The PDK used here is IHP SG13G2 with a modified .lib file: the timing, capacitance and power values were changed, while the .lef, .gds and wire RC files are unchanged. All results below are for the modified .lib, and differ from what the original PDK gives.

===== src/rtl/multiphase_clk_gen.sv =====
// N-phase non-overlapping clock generator: frames of NUM_PHASES slots plus an idle tail.
// Optional single-frame step control is compiled in with `define MPCLK_STEP_EN.
module multiphase_clk_gen #(
    parameter int NUM_PHASES = 4,
    parameter int CNT_W      = 6,
    parameter int HIGH_DEF   = 4,
    parameter int SLOT_DEF   = 8,
    parameter int TAIL_TICKS = 32,
    parameter int FCNT_W     = 16
) (
    input  logic                  clk_in,
    input  logic                  reset,
    input  logic                  run,
    input  logic                  step,
    input  logic                  cfg_load,
    input  logic [CNT_W-1:0]      cfg_high,
    input  logic [CNT_W-1:0]      cfg_slot,
    output logic [NUM_PHASES-1:0] phase_out,
    output logic                  busy,
    output logic                  frame_done,
    output logic [FCNT_W-1:0]     frame_count,
    output logic                  cfg_err
);
    localparam int SEG_W = $clog2(NUM_PHASES + 1);
    localparam logic [SEG_W-1:0] TAIL_SEG = SEG_W'(NUM_PHASES);
    // With no tail the frame ends on the last phase slot.
    localparam logic [SEG_W-1:0] LAST_SEG  = (TAIL_TICKS > 0) ? SEG_W'(NUM_PHASES) : SEG_W'(NUM_PHASES - 1);
    localparam logic [CNT_W-1:0] TAIL_LAST = (TAIL_TICKS > 0) ? CNT_W'(TAIL_TICKS - 1) : '0;

    typedef enum logic [1:0] {IDLE, RUN, STOPPING} state_t;

    state_t                  state, state_n;
    logic [SEG_W-1:0]        seg, seg_n;
    logic [CNT_W-1:0]        tick, tick_n;
    logic [CNT_W-1:0]        high_r, high_n, slot_r, slot_n;
    logic [CNT_W-1:0]        seg_last, seg_last_n;
    logic                    cfg_ok, start, seg_end, frame_end, busy_n, last_n;
    logic [NUM_PHASES-1:0]   phase_n;

`ifdef MPCLK_STEP_EN
    assign start = run | step;
`else
    logic step_unused;
    assign step_unused = step;
    assign start = run;
`endif

    always_comb begin
        cfg_ok   = (cfg_high != '0) && (cfg_high < cfg_slot);
        high_n   = high_r;
        slot_n   = slot_r;
        if (state == IDLE && cfg_load && cfg_ok) begin
            high_n = cfg_high;
            slot_n = cfg_slot;
        end

        seg_last  = (seg == TAIL_SEG) ? TAIL_LAST : slot_r - CNT_W'(1);
        seg_end   = (tick == seg_last);
        frame_end = seg_end && (seg == LAST_SEG);

        state_n = state;
        seg_n   = seg;
        tick_n  = tick;
        case (state)
            IDLE: begin
                // run wins over step; a lone step runs exactly one frame
                if (start) begin
                    state_n = run ? RUN : STOPPING;
                    seg_n   = '0;
                    tick_n  = '0;
                end
            end
            default: begin
                state_n = run ? RUN : STOPPING;
                if (frame_end) begin
                    seg_n  = '0;
                    tick_n = '0;
                    if (!run) state_n = IDLE;
                end else if (seg_end) begin
                    seg_n  = seg + SEG_W'(1);
                    tick_n = '0;
                end else begin
                    tick_n = tick + CNT_W'(1);
                end
            end
        endcase

        // Outputs are decoded from the next position so they are registered.
        busy_n     = (state_n != IDLE);
        seg_last_n = (seg_n == TAIL_SEG) ? TAIL_LAST : slot_n - CNT_W'(1);
        last_n     = busy_n && (seg_n == LAST_SEG) && (tick_n == seg_last_n);
        for (int i = 0; i < NUM_PHASES; i++)
            phase_n[i] = busy_n && (seg_n == SEG_W'(i)) && (tick_n < high_n);
    end

    always_ff @(posedge clk_in) begin
        if (reset) begin
            state       <= IDLE;
            seg         <= '0;
            tick        <= '0;
            high_r      <= CNT_W'(HIGH_DEF);
            slot_r      <= CNT_W'(SLOT_DEF);
            phase_out   <= '0;
            busy        <= 1'b0;
            frame_done  <= 1'b0;
            frame_count <= '0;
            cfg_err     <= 1'b0;
        end else begin
            state      <= state_n;
            seg        <= seg_n;
            tick       <= tick_n;
            high_r     <= high_n;
            slot_r     <= slot_n;
            phase_out  <= phase_n;
            busy       <= busy_n;
            frame_done <= last_n;
            cfg_err    <= cfg_load && !(state == IDLE && cfg_ok);
            if (state != IDLE && frame_end && frame_count != '1)
                frame_count <= frame_count + FCNT_W'(1);
        end
    end
endmodule


===== config.mk =====
export PLATFORM = ihp-sg13g2
export DESIGN_NAME = multiphase_clk_gen
export DESIGN_NICKNAME = d
export VERILOG_FILES = /design/src/rtl/multiphase_clk_gen.sv
export SDC_FILE = /design/constraint.sdc
export NUM_CORES = 1
export LEC_CHECK = 0
export BUFFER_PORTS_ARGS = -buffer_cell sg13g2_buf_4
export CAP_MARGIN = 20
export CORE_MARGIN = 17
export CORE_UTILIZATION = 60
export DETAILED_ROUTE_END_ITERATION = 8
export LIB_FILES = /design/modified/sg13g2_stdcell_typ_1p20V_25C.lib
export PLACE_DENSITY = 0.88
export SLEW_MARGIN = 20
export SYNTH_ARGS = -nofsm -noshare
export SYNTH_HDL_FRONTEND = slang
export SYNTH_SLANG_ARGS = --single-unit

===== constraint.sdc =====
create_clock -name clk_in -period 2.6 [get_ports clk_in]
set_input_delay 0.13 -clock clk_in [delete_from_list [all_inputs] [get_ports clk_in]]
set_output_delay 0.13 -clock clk_in [all_outputs]
set_load 0.005 [all_outputs]

===== ihp-sg13g2_excerpts/config.mk =====
# Excerpt of ihp-sg13g2/config.mk
# A value set with ?= is a default, which the design's own settings replace.
export DONT_USE_CELLS += \
sg13g2_lgcp_1 \
sg13g2_sighold \
sg13g2_slgcp_1 \
sg13g2_dfrbp_2
export IO_PLACER_V ?= Metal2
export IO_PLACER_H ?= Metal3
export CORE_MARGIN ?= 17.5
export PLACE_DENSITY ?= 0.65
export MIN_ROUTING_LAYER    ?= Metal2
export MAX_ROUTING_LAYER    ?= Metal5

===== ihp-sg13g2_excerpts/tech.lef =====
# Excerpt of ihp-sg13g2/lef/sg13g2_tech.lef
LAYER Metal2
  TYPE ROUTING ;
  DIRECTION VERTICAL ;
  PITCH 0.48 ;
  WIDTH 0.20 ;
END Metal2
LAYER Metal3
  TYPE ROUTING ;
  DIRECTION HORIZONTAL ;
  PITCH 0.42 ;
  WIDTH 0.20 ;
END Metal3
LAYER Metal4
  TYPE ROUTING ;
  DIRECTION VERTICAL ;
  PITCH 0.48 ;
  WIDTH 0.20 ;
END Metal4
LAYER Metal5
  TYPE ROUTING ;
  DIRECTION HORIZONTAL ;
  PITCH 0.42 ;
  WIDTH 0.20 ;
END Metal5
# Excerpt of ihp-sg13g2/lef/sg13g2_stdcell.lef
SITE CoreSite
  CLASS CORE ;
  SIZE 0.48 BY 3.78 ;
END CoreSite

===== ihp-sg13g2_excerpts/setRC.tcl =====
# Excerpt of ihp-sg13g2/setRC.tcl
# kohm/um and pF/um, for estimates until the routed wires are extracted.
set_layer_rc -layer Metal2 -resistance 2.53519E-03 -capacitance 1.69121E-04
set_layer_rc -layer Metal3 -resistance 1.54329E-03 -capacitance 1.82832E-04
set_layer_rc -layer Metal4 -resistance 6.31424E-04 -capacitance 1.66454E-04
set_layer_rc -layer Metal5 -resistance 6.84051E-04 -capacitance 8.57431E-05
set_wire_rc -signal -resistance 2.07259E-03 -capacitance 1.73072E-04
set_wire_rc -clock -resistance 2.48603E-03 -capacitance 1.44812E-04

===== ihp-sg13g2_excerpts/modified/cells.lib =====
/* modified .lib (not the original values) */
/* Excerpt of the modified library that the flow read. It holds, for a selection of cell families,
   the type with the most instances after synthesis (run 1). It also covers part of the worst setup
   path after synthesis (run 1). Delay tables are given for some arcs of that path, cut to the rows
   and columns near its slews and loads. Of an arc's conditions, only those that set its delay on
   the path are kept. The other tables are samples, cut to their first index points. Other cells,
   attributes and tables are omitted. */
/* /design/modified/sg13g2_stdcell_typ_1p20V_25C.lib (modified) */
library (sg13g2_stdcell_typ_1p20V_25C) {
  delay_model : table_lookup;
  capacitive_load_unit (1,pf);
  leakage_power_unit : "1pW";
  time_unit : "1ns";
  voltage_unit : "1V";
  nom_voltage : 1.2;
  power_lut_template (POWER_7x7ds1) {
    variable_1 : input_transition_time;
    variable_2 : total_output_net_capacitance;
  }
  lu_table_template (TIMING_DELAY_7x7ds1) {
    variable_1 : input_net_transition;
    variable_2 : total_output_net_capacitance;
  }
  power_lut_template (passive_POWER_7x1ds1) {
    variable_1 : input_transition_time;
  }
  cell (sg13g2_a21oi_1) {
    area : 9.072;
    cell_leakage_power : 159.123;
    pin (Y) {
      direction : "output";
      function : "!((A1*A2)+B1)";
    }
    pin (A1) {
      direction : "input";
      capacitance : 0.00280295;
    }
    pin (A2) {
      direction : "input";
      capacitance : 0.00283603;
    }
    pin (B1) {
      direction : "input";
      capacitance : 0.00267681;
    }
  }
  cell (sg13g2_a221oi_1) {
    area : 14.5152;
    pin (Y) {
      direction : "output";
      function : "!((A1*A2)+(B1*B2)+C1)";
      timing () {
        related_pin : "B2";
        timing_sense : negative_unate;
        timing_type : combinational;
        when : "(A1 * !A2 * B1 * !C1)";
        cell_rise (TIMING_DELAY_7x7ds1) {
          index_1 ("0.0186, 0.0966");
          index_2 ("0.001, 0.0234");
          values ( \
            "0.101969, 0.291555", \
            "0.129454, 0.320711" \
          );
        }
      }
    }
    pin (A1) {
      direction : "input";
      capacitance : 0.00275889;
    }
    pin (A2) {
      direction : "input";
      capacitance : 0.0027923;
    }
    pin (B1) {
      direction : "input";
      capacitance : 0.00271981;
    }
    pin (B2) {
      direction : "input";
      capacitance : 0.00280915;
    }
    pin (C1) {
      direction : "input";
      capacitance : 0.00265599;
    }
  }
  cell (sg13g2_and2_1) {
    area : 9.072;
    cell_leakage_power : 240.818;
    pin (X) {
      direction : "output";
      function : "(A*B)";
    }
    pin (A) {
      direction : "input";
      capacitance : 0.00343246;
    }
    pin (B) {
      direction : "input";
      capacitance : 0.00342376;
    }
  }
  cell (sg13g2_and4_2) {
    area : 16.3296;
    pin (X) {
      direction : "output";
      function : "(A*B*C*D)";
      timing () {
        related_pin : "C";
        timing_sense : positive_unate;
        timing_type : combinational;
        cell_rise (TIMING_DELAY_7x7ds1) {
          index_1 ("0.0186, 0.0966");
          index_2 ("0.001, 0.0468, 0.078");
          values ( \
            "0.131282, 0.210248, 0.248414", \
            "0.154482, 0.234031, 0.272385" \
          );
        }
      }
    }
    pin (A) {
      direction : "input";
      capacitance : 0.00320445;
    }
    pin (B) {
      direction : "input";
      capacitance : 0.00336498;
    }
    pin (C) {
      direction : "input";
      capacitance : 0.00336203;
    }
    pin (D) {
      direction : "input";
      capacitance : 0.00337109;
    }
  }
  cell (sg13g2_buf_1) {
    area : 7.2576;
    cell_leakage_power : 163.269;
    pin (X) {
      direction : "output";
      function : "A";
    }
    pin (A) {
      direction : "input";
      capacitance : 0.0027387;
    }
  }
  cell (sg13g2_buf_4) {
    area : 14.5152;
    pin (X) {
      direction : "output";
      function : "A";
      timing () {
        related_pin : "A";
        timing_sense : positive_unate;
        timing_type : combinational;
        cell_rise (TIMING_DELAY_7x7ds1) {
          index_1 ("0.0966, 0.174");
          index_2 ("0.001, 0.0936");
          values ( \
            "0.0832959, 0.140122", \
            "0.105131, 0.163787" \
          );
        }
      }
    }
    pin (A) {
      direction : "input";
      capacitance : 0.0044796;
    }
  }
  cell (sg13g2_dfrbpq_1) {
    area : 48.9888;
    cell_leakage_power : 842.351;
    pin (Q) {
      direction : "output";
      function : "IQ";
      timing () {
        related_pin : "CLK";
        timing_sense : non_unate;
        timing_type : rising_edge;
        cell_fall (TIMING_DELAY_7x7ds1) {
          index_1 ("0.0186, 0.0966");
          index_2 ("0.001, 0.0234");
          values ( \
            "0.117257, 0.15893", \
            "0.145839, 0.187608" \
          );
        }
      }
    }
    pin (CLK) {
      direction : "input";
      capacitance : 0.00326822;
      internal_power () {
        rise_power (passive_POWER_7x1ds1) {
          index_1 ("0.0186, 0.0966, 0.174");
          values ( \
            "0.00983165, 0.00948784, 0.00951134" \
          );
        }
      }
    }
    pin (D) {
      direction : "input";
      capacitance : 0.00167515;
    }
    pin (RESET_B) {
      direction : "input";
      capacitance : 0.00600226;
    }
    ff (IQ,IQN) {
      clear : "RESET_B'";
      clocked_on : "CLK";
      next_state : "D";
    }
  }
  cell (sg13g2_inv_1) {
    area : 5.4432;
    cell_leakage_power : 115.926;
    pin (Y) {
      direction : "output";
      function : "!(A)";
      timing () {
        related_pin : "A";
        timing_sense : negative_unate;
        timing_type : combinational;
        cell_rise (TIMING_DELAY_7x7ds1) {
          index_1 ("0.0186, 0.0966");
          index_2 ("0.001, 0.0234, 0.039");
          values ( \
            "0.0195365, 0.0806521, 0.12173", \
            "0.0378417, 0.12101, 0.163725" \
          );
        }
      }
    }
    pin (A) {
      direction : "input";
      capacitance : 0.00283878;
    }
  }
  cell (sg13g2_mux2_1) {
    area : 18.144;
    cell_leakage_power : 534.556;
    pin (X) {
      direction : "output";
      function : "(!S*A0)+(S*A1)";
      timing () {
        related_pin : "A0";
        timing_sense : positive_unate;
        timing_type : combinational;
        cell_rise (TIMING_DELAY_7x7ds1) {
          index_1 ("0.0186, 0.0966");
          index_2 ("0.001, 0.0234, 0.039");
          values ( \
            "0.0653205, 0.123709, 0.160411", \
            "0.0946831, 0.153347, 0.190128" \
          );
        }
      }
    }
    pin (A0) {
      direction : "input";
      capacitance : 0.00322544;
    }
    pin (A1) {
      direction : "input";
      capacitance : 0.00334615;
    }
    pin (S) {
      direction : "input";
      capacitance : 0.00585836;
    }
  }
  cell (sg13g2_nand2_1) {
    area : 7.2576;
    cell_leakage_power : 171.428;
    pin (Y) {
      direction : "output";
      function : "!(A*B)";
    }
    pin (A) {
      direction : "input";
      capacitance : 0.00282821;
    }
    pin (B) {
      direction : "input";
      capacitance : 0.00291856;
    }
  }
  cell (sg13g2_nand3_1) {
    area : 9.072;
    pin (Y) {
      direction : "output";
      function : "!(A*B*C)";
      timing () {
        related_pin : "C";
        timing_sense : negative_unate;
        timing_type : combinational;
        cell_fall (TIMING_DELAY_7x7ds1) {
          index_1 ("0.0186, 0.0966, 0.174");
          index_2 ("0.001, 0.0234");
          values ( \
            "0.0382912, 0.128984", \
            "0.0555382, 0.149921", \
            "0.0669256, 0.167623" \
          );
        }
      }
    }
    pin (A) {
      direction : "input";
      capacitance : 0.00282217;
    }
    pin (B) {
      direction : "input";
      capacitance : 0.0029493;
    }
    pin (C) {
      direction : "input";
      capacitance : 0.00291959;
    }
  }
  cell (sg13g2_nor2_1) {
    area : 7.2576;
    cell_leakage_power : 154.238;
    pin (Y) {
      direction : "output";
      function : "!(A+B)";
      internal_power () {
        related_pin : "B";
        rise_power (POWER_7x7ds1) {
          index_1 ("0.0186, 0.0966, 0.174");
          index_2 ("0.001, 0.0234");
          values ( \
            "0.00188939, 0.00224278", \
            "0.00181883, 0.00202853", \
            "0.00194916, 0.00200982" \
          );
        }
      }
    }
    pin (A) {
      direction : "input";
      capacitance : 0.00331434;
    }
    pin (B) {
      direction : "input";
      capacitance : 0.00318178;
    }
  }
  cell (sg13g2_nor3_2) {
    area : 16.3296;
    pin (Y) {
      direction : "output";
      function : "!(A+B+C)";
      timing () {
        related_pin : "C";
        timing_sense : negative_unate;
        timing_type : combinational;
        cell_rise (TIMING_DELAY_7x7ds1) {
          index_1 ("0.0186, 0.0966, 0.174");
          index_2 ("0.001, 0.0468");
          values ( \
            "0.0375013, 0.205356", \
            "0.0563172, 0.2291", \
            "0.0678708, 0.253893" \
          );
        }
      }
    }
    pin (A) {
      direction : "input";
      capacitance : 0.00627806;
    }
    pin (B) {
      direction : "input";
      capacitance : 0.00626946;
    }
    pin (C) {
      direction : "input";
      capacitance : 0.00607332;
    }
  }
  cell (sg13g2_o21ai_1) {
    area : 9.072;
    cell_leakage_power : 176.03;
    pin (Y) {
      direction : "output";
      function : "!((A1+A2)*B1)";
      timing () {
        related_pin : "A1";
        timing_sense : negative_unate;
        timing_type : combinational;
        cell_rise (TIMING_DELAY_7x7ds1) {
          index_1 ("0.0186, 0.0966, 0.174");
          index_2 ("0.001, 0.0234");
          values ( \
            "0.0641678, 0.214682", \
            "0.0915344, 0.245791", \
            "0.109329, 0.272414" \
          );
        }
      }
    }
    pin (A1) {
      direction : "input";
      capacitance : 0.00377614;
    }
    pin (A2) {
      direction : "input";
      capacitance : 0.00374147;
    }
    pin (B1) {
      direction : "input";
      capacitance : 0.00359479;
    }
  }
  cell (sg13g2_or2_1) {
    area : 9.072;
    cell_leakage_power : 245.875;
    pin (X) {
      direction : "output";
      function : "(A+B)";
    }
    pin (A) {
      direction : "input";
      capacitance : 0.00271563;
    }
    pin (B) {
      direction : "input";
      capacitance : 0.00252683;
    }
  }
  cell (sg13g2_or3_1) {
    area : 12.7008;
    pin (X) {
      direction : "output";
      function : "(A+B+C)";
      timing () {
        related_pin : "C";
        timing_sense : positive_unate;
        timing_type : combinational;
        cell_fall (TIMING_DELAY_7x7ds1) {
          index_1 ("0.0186, 0.0966, 0.174");
          index_2 ("0.001, 0.0234, 0.039");
          values ( \
            "0.109261, 0.181739, 0.218995", \
            "0.137066, 0.210176, 0.247138", \
            "0.159434, 0.233812, 0.271231" \
          );
        }
      }
    }
    pin (A) {
      direction : "input";
      capacitance : 0.00285365;
    }
    pin (B) {
      direction : "input";
      capacitance : 0.00278039;
    }
    pin (C) {
      direction : "input";
      capacitance : 0.00264339;
    }
  }
  cell (sg13g2_tiehi) {
    area : 7.2576;
    cell_leakage_power : 111.487;
    pin (L_HI) {
      direction : "output";
      function : "1";
    }
  }
  cell (sg13g2_xnor2_1) {
    area : 14.5152;
    cell_leakage_power : 222.034;
    pin (Y) {
      direction : "output";
      function : "!(A^B)";
      timing () {
        related_pin : "A";
        timing_sense : positive_unate;
        timing_type : combinational;
        when : "B";
        cell_fall (TIMING_DELAY_7x7ds1) {
          index_1 ("0.0186, 0.0966, 0.174");
          index_2 ("0.001, 0.0234");
          values ( \
            "0.0868555, 0.204899", \
            "0.130215, 0.248507", \
            "0.158812, 0.277687" \
          );
        }
      }
      internal_power () {
        related_pin : "B";
        rise_power (POWER_7x7ds1) {
          index_1 ("0.0186, 0.0966");
          index_2 ("0.001, 0.0234, 0.039");
          values ( \
            "0.00676146, 0.00673336, 0.00657996", \
            "0.00647485, 0.00660885, 0.00657629" \
          );
        }
      }
    }
    pin (A) {
      direction : "input";
      capacitance : 0.00775807;
    }
    pin (B) {
      direction : "input";
      capacitance : 0.00702187;
    }
  }
}

Results with the modified .lib:
Yosys cells after proc, flatten, opt, wreduce, memory -nomap -nowiden
Index checks and enable logic that the tools add are counted.
{ "op_classes": {"n_lt_le_gt_ge": 2, "addsub": 5, "mux": 17, "eq_ne": 8, "n_reduce_logical": 24} }
{ "ops": {"columns": ["cell", "count"], "rows": [
  ["$mux W6", 8],
  ["$logic_and A1 B1 Y1", 18],
  ["$add A16 B1 Y16 const B", 1],
  ["$ne A16 B16 Y1 const B", 1],
  ["$eq A6 B6 Y1", 2],
  ["$lt A6 B6 Y1", 2],
  ["$mux W3", 4],
  ["$sub A6 B1 Y6 const B", 2],
  ["$mux W2", 5],
  ["$add A6 B1 Y6 const B", 1],
  ["$eq A3 B2 Y1 const B", 2],
  ["$eq A3 B3 Y1 const B", 2],
  ["$reduce_bool A6 Y1", 1],
  ["$reduce_bool A2 Y1", 2],
  ["$add A3 B1 Y3 const B", 1],
  ["$eq A3 B1 Y1 const B", 1],
  ["$logic_not A3 Y1", 1],
  ["$logic_not A2 Y1", 1],
  ["$logic_not A1 Y1", 1]
]} }
{ "totals": {"in_bits": 17, "word_cells": 66, "regBits": 46} }

Logic depth before layout (Yosys ltp)
Gate-level depths: netlist (run 1).
{ "depth": {"ltp_word": 10, "depth_mapped": 13} }

Worst setup path before layout (run 1)
OpenSTA, ideal clock, no wires.
{ "synth_path": {"path_type": "reg-to-reg", "from": "register slot_r[1]", "to": "register frame_count[4]", "path_slack_ns": 1.034, "setup_time_ns": 0.091, "path_buffers": 2, "period_less_slack_ns": 1.566, "arrival_time_ns": 1.474, "path_stages_with_launch": 13, "cell_sequence": "dfrbpq_1 buf_16 xnor2_1 or3_1 a221oi_1 a21oi_2 a221oi_1 buf_4 and4_2 nand3_1 nor3_2 xnor2_1 nor2_1"} }
{ "synth_via": {"elab_chain_cells": 6} }
{ "synth_rtl": {"columns": ["element", "line", "rtl"], "rows": [
  ["from (decl)", "35", "logic [CNT_W-1:0] high_r, high_n, slot_r, slot_n;"],
  ["from (signal assigned)", "102", "slot_r <= CNT_W'(SLOT_DEF);"],
  ["from (signal assigned)", "113", "slot_r <= slot_n;"],
  ["$sub A6 B1 Y6", "57", "seg_last = (seg == TAIL_SEG) ? TAIL_LAST : slot_r - CNT_W'(1);"],
  ["$mux W6", "57", null],
  ["$eq A6 B6 Y1", "58", "seg_end = (tick == seg_last);"],
  ["$logic_and A1 B1 Y1", "59", "frame_end = seg_end && (seg == LAST_SEG);"],
  ["$logic_and A1 B1 Y1 (2 in a row)", "118", "if (state != IDLE && frame_end && frame_count != '1)"],
  ["to (signal assigned)", "119", "frame_count <= frame_count + FCNT_W'(1);"],
  ["to (decl)", "21", "output logic [FCNT_W-1:0] frame_count,"]
]} }
No other way between the ends.
A chain may end at the register's enable or synchronous reset.

Worst setup path in the final report (run 1)
{ "layout_path": {"from": "register tick[2]", "to": "register phase_out[0]"} }
{ "layout_via": {"elab_chain_cells": 7} }
{ "layout_rtl": {"columns": ["element", "line", "rtl"], "rows": [
  ["from (decl)", "34", "logic [CNT_W-1:0] tick, tick_n;"],
  ["from (signal assigned)", "111", "tick <= tick_n;"],
  ["branches (longest 6 deep; another with $add A6 B1 Y6)", null, null],
  ["$logic_and A1 B1 Y1 *", "93", "phase_n[i] = busy_n && (seg_n == SEG_W'(i)) && (tick_n < high_n);"],
  ["to (signal assigned)", "114", "phase_out <= phase_n;"],
  ["to (decl)", "18", "output logic [NUM_PHASES-1:0] phase_out,"]
]} }
Mark *: on every way between the ends.

Use of the excerpt's cells after synthesis (run 1)
{ "synth_cells_by_type": {"columns": ["cell_type", "count", "total_area_um2"], "rows": [
  ["nor2_1", 47, 341.1],
  ["dfrbpq_1", 46, 2253.5],
  ["inv_1", 25, 136.1],
  ["nand2_1", 24, 174.2],
  ["o21ai_1", 22, 199.6],
  ["a21oi_1", 18, 163.3],
  ["nand3_1", 18, 163.3],
  ["xnor2_1", 15, 217.7],
  ["and2_1", 14, 127.0],
  ["mux2_1", 9, 163.3],
  ["a221oi_1", 9, 130.6],
  ["buf_1", 7, 50.8],
  ["or2_1", 6, 54.4],
  ["or3_1", 4, 50.8],
  ["buf_4", 3, 43.5],
  ["nor3_2", 2, 32.7],
  ["and4_2", 1, 16.3],
  ["tiehi", 1, 7.3],
  ["types not in the excerpt (18)", 86, 999.5],
  ["all cells", 357, 5325.0]
]} }

Cell delays on the worst setup path before layout (run 1)
OpenSTA, ideal clock, no wires.
{ "synth_path_start": {"path_type": "reg-to-reg", "launch_clock_arrival_ns": 0.0000} }
{ "synth_arcs": {"columns": ["cell_type", "arc", "edges", "input_transition_ns", "fanout", "output_load_pF", "cell_delay_ns"], "rows": [
  ["dfrbpq_1", "CLK->Q", "rise->fall", 0.0000, 1, 0.0203, 0.1463],
  ["buf_16", "A->X", "fall->fall", 0.0530, 7, 0.0381, 0.0637],
  ["xnor2_1", "A->Y", "fall->fall", 0.0179, 1, 0.0025, 0.0946],
  ["or3_1", "C->X", "fall->fall", 0.0462, 1, 0.0028, 0.1248],
  ["a221oi_1", "B2->Y", "fall->rise", 0.0327, 1, 0.0057, 0.1471],
  ["a21oi_2", "A2->Y", "rise->fall", 0.1341, 3, 0.0083, 0.0907],
  ["a221oi_1", "A2->Y", "fall->rise", 0.0562, 1, 0.0047, 0.1577],
  ["buf_4", "A->X", "rise->rise", 0.1236, 8, 0.0308, 0.1094],
  ["and4_2", "C->X", "rise->rise", 0.0379, 6, 0.0248, 0.1781],
  ["nand3_1", "C->Y", "rise->fall", 0.0680, 4, 0.0191, 0.1243],
  ["nor3_2", "C->Y", "fall->rise", 0.1207, 1, 0.0070, 0.0833],
  ["xnor2_1", "B->Y", "rise->rise", 0.0771, 1, 0.0033, 0.1209],
  ["nor2_1", "B->Y", "rise->fall", 0.0812, 1, 0.0017, 0.0334]
]} }
{ "synth_capture": {"arrival_time_ns": 1.4744, "required_time_ns": 2.5086, "path_slack_ns": 1.0342} }

Results with the modified .lib:
==> flow_summary_export.csv, run 1 <==
group,metric,value,unit
clocking,path_clk_slew,0.03,ns
pwr,vdd.ir_drop.worst,1586,µV
grt,overflow,0,
setup_path,start_kind,"flop",
clocking,insertion_delay,0.17,ns
synthesis,netlist_area,0.005325,mm²
grt,grt_max_degree,9,
setup_path,worstSetupEndpointType,"flop",
die,io_pins,40,
detailed_routing,drt_wl_total,9.510,mm
die,rows,24,
timing,skew,0.004519,ns
pwr,p_switching,0.2510,mW
die,die_w,128.2,µm
pwr,combPwrFrac,9.5,%
timing,max_freq,0.4717,GHz
timing,worst_pin_slew,0.5447,ns
synthesis,synth_most_common_cell,"nor2_1",
final_layout,post_route_cells_drive_above_1_share,13.19,%
timing,slew_viol_final,0,
timing,grt_setup_unrepaired,"no",
detailed_routing,ant_nets,0,
clocking,cts_made_buffers,9,
timing,setup_tns,0,ns
setup_path,crit_family,"compound AO/OA/AOI/OAI gates",
setup_path,arrival,2.19,ns
status,status,"finished clean",
synthesis,synth.ff_latch_count,46,
clocking,cts.path.max_buffers,2,
pwr,p_leak,306.9,nW
final_layout,antenna_cells,0,
clocking,post-cts-setup-buffer-count,0,
pwr,pwr-share-clk,19.8,%
detailed_routing,wl_per_cell,20.90,µm
setup_path,critPathKind,"flop to flop",
die,die_area,0.01644,mm²
clocking,htree_levels,3,
synthesis,synth_common_cells,"nor2_1 (47), dfrbpq_1 (46), inv_1 (25), nand2_1 (24), o21ai_1 (22)",
detailed_routing,first_iter_violations,171,
clocking,root_buffer,"buf_4",
die,core,0.008491,mm²
pwr,p_total,1.238,mW
synthesis,synth_cell_type_count,36,
grt,antenna_found_initial,0,
pwr,power.density,197.0,mW/mm²
detailed_routing,wl_metal4,458,µm
pwr,switching_share,20.28,%
final_layout,fin_nets,472,
setup_path,cp_common_cell,"a221oi_1",
synthesis,yosys.area.top_type,"dfrbpq_1",
detailed_routing,drt-metal2-wl,5.223,mm
setup_path,crit_buf_inv,0,
setup_path,path_max_fanout,8,
grt,grt_pass1_vias,2605,
timing,slew_headroom,78.28,%
timing,period_share,81.54,%
place,io_buffers,38,
place,place.gp.congestion,0.4902,
die,die_y,128.2,µm
synthesis,yosysTopAreaCellShare,42.32,%
clocking,clkSinkCount,46,
setup_path,required,2.67,ns
synthesis,netlist_instances,357,
detailed_routing,metal3_length,3.749,mm
synthesis,yosysSeqAreaShare,42.32,%
synthesis,yosysWarnings,1,
hold_path,hp-class,"primary input to flop",
detailed_routing,num_vias,2626,
clocking,cts_tree,"done",
die,start_util,62.71,%
setup_path,worstPathCellList,"xor2_1 > xnor2_1 > o21ai_1 > nand3b_1 > a221oi_1 > nor2_1 > a221oi_1 > a21o_1 > a21oi_1 > nor3_1",
timing,drv_fanout,0,
pwr,power_frac_seq,70.7,%
timing,setup_violations,0,
timing,hold_viol_final,0,
pwr,p_int,0.9864,mW
synthesis,syn_area_per_cell,14.92,µm²
synthesis,synthFlopType,"dfrbpq_1",
grt,grt_use_total,8.383,%
clocking,ctsHoldBuffers,0,
timing,fin_crit,2.120,ns
setup_path,max_stage_delay,0.47,ns
grt,grt_pass1_wl,15.65,mm
synthesis,synthTopCellsByArea,"dfrbpq_1 (42%), nor2_1 (6.4%), xnor2_1 (4.1%), o21ai_1 (3.7%), nand2_1 (3.3%)",
final_layout,area_growth,17.96,%
detailed_routing,via_per_inst,5.771,
die,tap-cell-count,0,
clocking,post_cts_resized,0,
setup_path,critPathSlowestCell,"a221oi_1",
detailed_routing,drc,0,
detailed_routing,first_pass_iters,4,
job,cap_violations,0,
place,hpwl,7.601,mm
cells in the final DEF (no fill, tap or decap):
cell type and n:
tiehi 46, nand3b_1 2, a221oi_1 9, a21oi_2 2, buf_4 47, nor2_1 47, nand2b_1 16, or3_1 4
xnor2_1 15, and4_2 1, buf_1 18, nor4_1 6, nor3_2 2, a21oi_1 18, or2_1 6, nor2_2 1
nand2_1 24, and2_1 14, inv_1 25, xor2_1 7, nand2b_2 1, a21o_1 5, o21ai_1 22, mux2_2 1
a22oi_1 6, nor2b_1 13, nor3_1 10, and3_1 1, dfrbpq_1 46, or3_2 3, nand3_1 18, buf_2 2
mux2_1 9, nand4_1 8
kinds of logic (layout without fill, tap and decap cells):
| logic type | after synthesis | count (layout) | synth area share [%] |
|---|---|---|---|
| muxes | 10 | 10 | 3.441 |
| DFF | 46 | 46 | 42.32 |
| xor gates and xnor gates | 22 | 22 | 5.997 |
| AOI/OAI and AO/OA | 62 | 62 | 12.23 |
| buffers and inverters | 39 | 92 | 6.338 |
| and+or+nand+nor | 177 | 177 | 29.54 |
| other | 1 | 46 | 0.1363 |
power groups by stage:
stage | clock network (mW) | logic (mW) | registers, mW
6_report | 0.245 | 0.117 | 0.875
5_1_grt | 0.282 | 0.132 | 0.875
4_1_cts | 0.254 | 0.116 | 0.875
3_5_place_dp | 0 | 0.115 | 0.883
3_3_place_gp | 0 | 0.112 | 0.883
2_1_floorplan | 0 | 0.0832 | 0.882
stage by stage:
step                area [µm²]  setup slack, ns  cells  hold WS [ns]  utilization (%)
floorplan                 5652            1.034    402        0.2009                -
global placement          6133           0.5894    444        0.2446            72.22
detailed placement        6133           0.4967    444        0.2568            72.22
CTS                       6281           0.5057    455       0.07448            73.97
global route              6281           0.2759    455       0.06692            73.97
finish                    6281           0.4799    455       0.08318            73.97
sequential cells by signal (all words and copies together), names as in the netlist, 2 cells and up:
| register | cells |
|---|---|
| slot_r | 6 |
| tick | 6 |
| seg | 3 |
| state | 2 |
| high_r | 6 |
| frame_count | 16 |
| phase_out | 4 |
routing by layer:
metal	track usage (%)	part of all wire (%)
Metal5	0	0.82
Metal4	0.02899	4.8
Metal3	12.28	39
Metal2	22.47	55
final timing paths:
| check | slack [ns] | to | cells past startpoint | start |
|---|---|---|---|---|
| setup reg to reg | 0.48 | phase_out[0] | 10 | tick[2] |
| setup / recovery | 0.48 | phase_out[0] | 10 | tick[2] |
| hold reg to reg | 0.26 | frame_done | 2 | tick[3] |
| hold / removal | 0.08 | high_r[4] | 2 | reset |
cell type report:
cell class                      count  area (µm²)
Tie cell                           46       333.8
Timing Repair Buffer               56       682.2
Multi-Input combinational cell    271        2727
Sequential cell                    46        2253
Fill cell                         403        2210
Clock buffer                       11       148.8
Inverter                           25       136.1
worst reg2reg max path: stages (launching register included):
cell and delay, ns:
dfrbpq_1 0.23, xor2_1 0.23, xnor2_1 0.12, o21ai_1 0.13
nand3b_1 0.11, a221oi_1 0.47, nor2_1 0.21, a221oi_1 0.16
a21o_1 0.12, a21oi_1 0.13, nor3_1 0.12
Note: power is estimated with default switching activity, not from simulation.
==> inputs of run 2 (changes only) <==
CORE_UTILIZATION = 53   (was 60)
PLACE_DENSITY = 0.82   (was 0.88)
clock period = 1.85 ns   (was 2.6 ns; I/O delays follow)
Results with the modified .lib:
==> flow_summary_export.csv, run 2 (synthesis gave the netlist of run 1 again) <==
group,metric,value,unit
timing,max_freq,0.5745,GHz
timing,fin_crit,1.741,ns
place,io_buffers,38,
detailed_routing,wl_per_cell,21.11,µm
detailed_routing,wl_metal4,514,µm
setup_path,critPathKind,"flop to flop",
grt,grt_pass1_wl,16.05,mm
timing,drv_fanout,0,
detailed_routing,ant_nets,0,
final_layout,layout_common_cells,"buf_4 (49), nor2_1 (47), tiehi (46)",
timing,setup_violations,0,
timing,period_share,94.08,%
grt,grt_use_total,7.794,%
setup_path,arrival,1.81,ns
grt,grt_max_degree,9,
clocking,cts_tree,"done",
detailed_routing,first_iter_violations,197,
clocking,htree_levels,3,
pwr,p_leak,441.9,nW
timing,skew,0.002657,ns
status,status,"finished clean",
final_layout,stdcell_area,0.006434,mm²
place,place.gp.congestion,0.5444,
hold_path,hp-class,"primary input to flop",
clocking,cts.path.max_buffers,2,
setup_path,path_max_fanout,7,
final_layout,post_route_cells_drive_above_1_share,14.93,%
clocking,ctsHoldBuffers,0,
die,start_util,54.27,%
detailed_routing,drt_wl_total,9.902,mm
final_layout,largest-register,"frame_count",
timing,fin_hold_ws,0.05826,ns
final_layout,area_growth,20.82,%
die,die_area,0.01802,mm²
timing,setup_tns,0,ns
die,core,0.009812,mm²
die,die_y,134.2,µm
final_layout,largest_register_ffs,16,
detailed_routing,num_vias,2717,
setup_path,rrSetupSlack,0.11,ns
setup_path,worstSetupEndpointType,"flop",
pwr,power.density,271.6,mW/mm²
clocking,clkSinkCount,46,
final_layout,antenna_cells,0,
grt,antenna_found_initial,0,
clocking,path_clk_slew,0.03,ns
final_layout,fin_nets,486,
die,io_pins,40,
timing,hold_viol_final,0,
place,hpwl,7.896,mm
clocking,insertion_delay,0.17,ns
grt,grt_pass1_vias,2748,
detailed_routing,metal3_length,3.812,mm
pwr,vdd.ir_drop.worst,3025,µV
job,cap_violations,0,
timing,slew_headroom,90.00,%
pwr,p_total,1.747,mW
detailed_routing,via_per_inst,5.793,
setup_path,start_kind,"flop",
setup_path,required,1.92,ns
timing,worst_pin_slew,0.2507,ns
detailed_routing,first_pass_iters,4,
die,rows,26,
detailed_routing,drt-metal2-wl,5.383,mm
grt,overflow,0,
die,die_w,134.2,µm
final_layout,mostFrequentLayoutCell,"buf_4",
clocking,root_buffer,"buf_4",
place,dpl_cell_area,0.006180,mm²
timing,slew_viol_final,0,
detailed_routing,drc,0,
clocking,cts_made_buffers,9,
die,tap-cell-count,0,
## run 2: changes by cell type in the layout (fill, tap and decap cells not counted)
cell	change
dfrbpq_2	+3
dfrbpq_1	-3
buf_1	+10
nor4_2	+2
a21oi_1	-1
a21oi_2	+1
buf_2	+2
buf_4	+2
nor4_1	-2
## run 2: what timing repair did
item | 4_1_cts | 5_1_grt
gates resized for setup | 1 | 6
endpoints found under the setup margin | 4 | 11
setup buffers | 0 | 9
pin swaps | 3 | 8
## run 2: worst max-delay path, stage by stage, from the launching register on
cell and delay [ns]:
dfrbpq_2 0.16, buf_1 0.06, nor3_2 0.17, nand2_1 0.07, xor2_1 0.15, nand3b_1 0.12, a221oi_1 0.26, o21ai_1 0.16
a221oi_1 0.16, a21o_1 0.14, a21oi_2 0.10, nor3_1 0.10
## run 2: final timing paths
| kind | start | to | depth (start not counted) |
|---|---|---|---|
| setup / recovery | slot_r[2] | phase_out[2] | 11 |
| hold / removal | run | state[0] | 2 |
| setup reg to reg | slot_r[2] | phase_out[2] | 11 |
| hold reg to reg | frame_count[14] | frame_count[14] | 2 |
## run 2: routing by layer
metal / global-route usage, % / vias up / part of all wire [%]
Metal5: 0.3244 / - / 1.9
Metal4: 0.4712 / 17 / 5.2
Metal3: 11.12 / 94 / 38
Metal2: 20.39 / 1176 / 54
Metal1: - / 1430 / -
## run 2: layout make-up
| type | count | area [µm²] |
|---|---|---|
| fill | 518 | 3378 |
| multi-input combinational | 271 | 2754 |
| sequential | 46 | 2259 |
| timing repair buffer | 70 | 802.0 |
| tie | 46 | 333.8 |
| clock buffer | 11 | 148.8 |
| inverter | 25 | 136.1 |
## run 2: power by group
| part | switching (mW) | internal, mW | total, mW |
|---|---|---|---|
| combinational | 0.114 | 0.0595 | 0.173 |
| clock | 0.231 | 0.112 | 0.343 |
| sequential | 0.0131 | 1.22 | 1.23 |
| total | 0.357 | 1.39 | 1.75 |
## run 2: through the flow
step | util (%) | setup slack (ns) | std cells
2_1_floorplan | - | 0.2842 | 402
3_3_place_gp | 62.98 | 0.09709 | 450
3_5_place_dp | 62.98 | 0.0009340 | 450
4_1_cts | 64.55 | 0.01522 | 461
5_1_grt | 65.57 | -0.01489 | 469
6_report | 65.57 | 0.1095 | 469
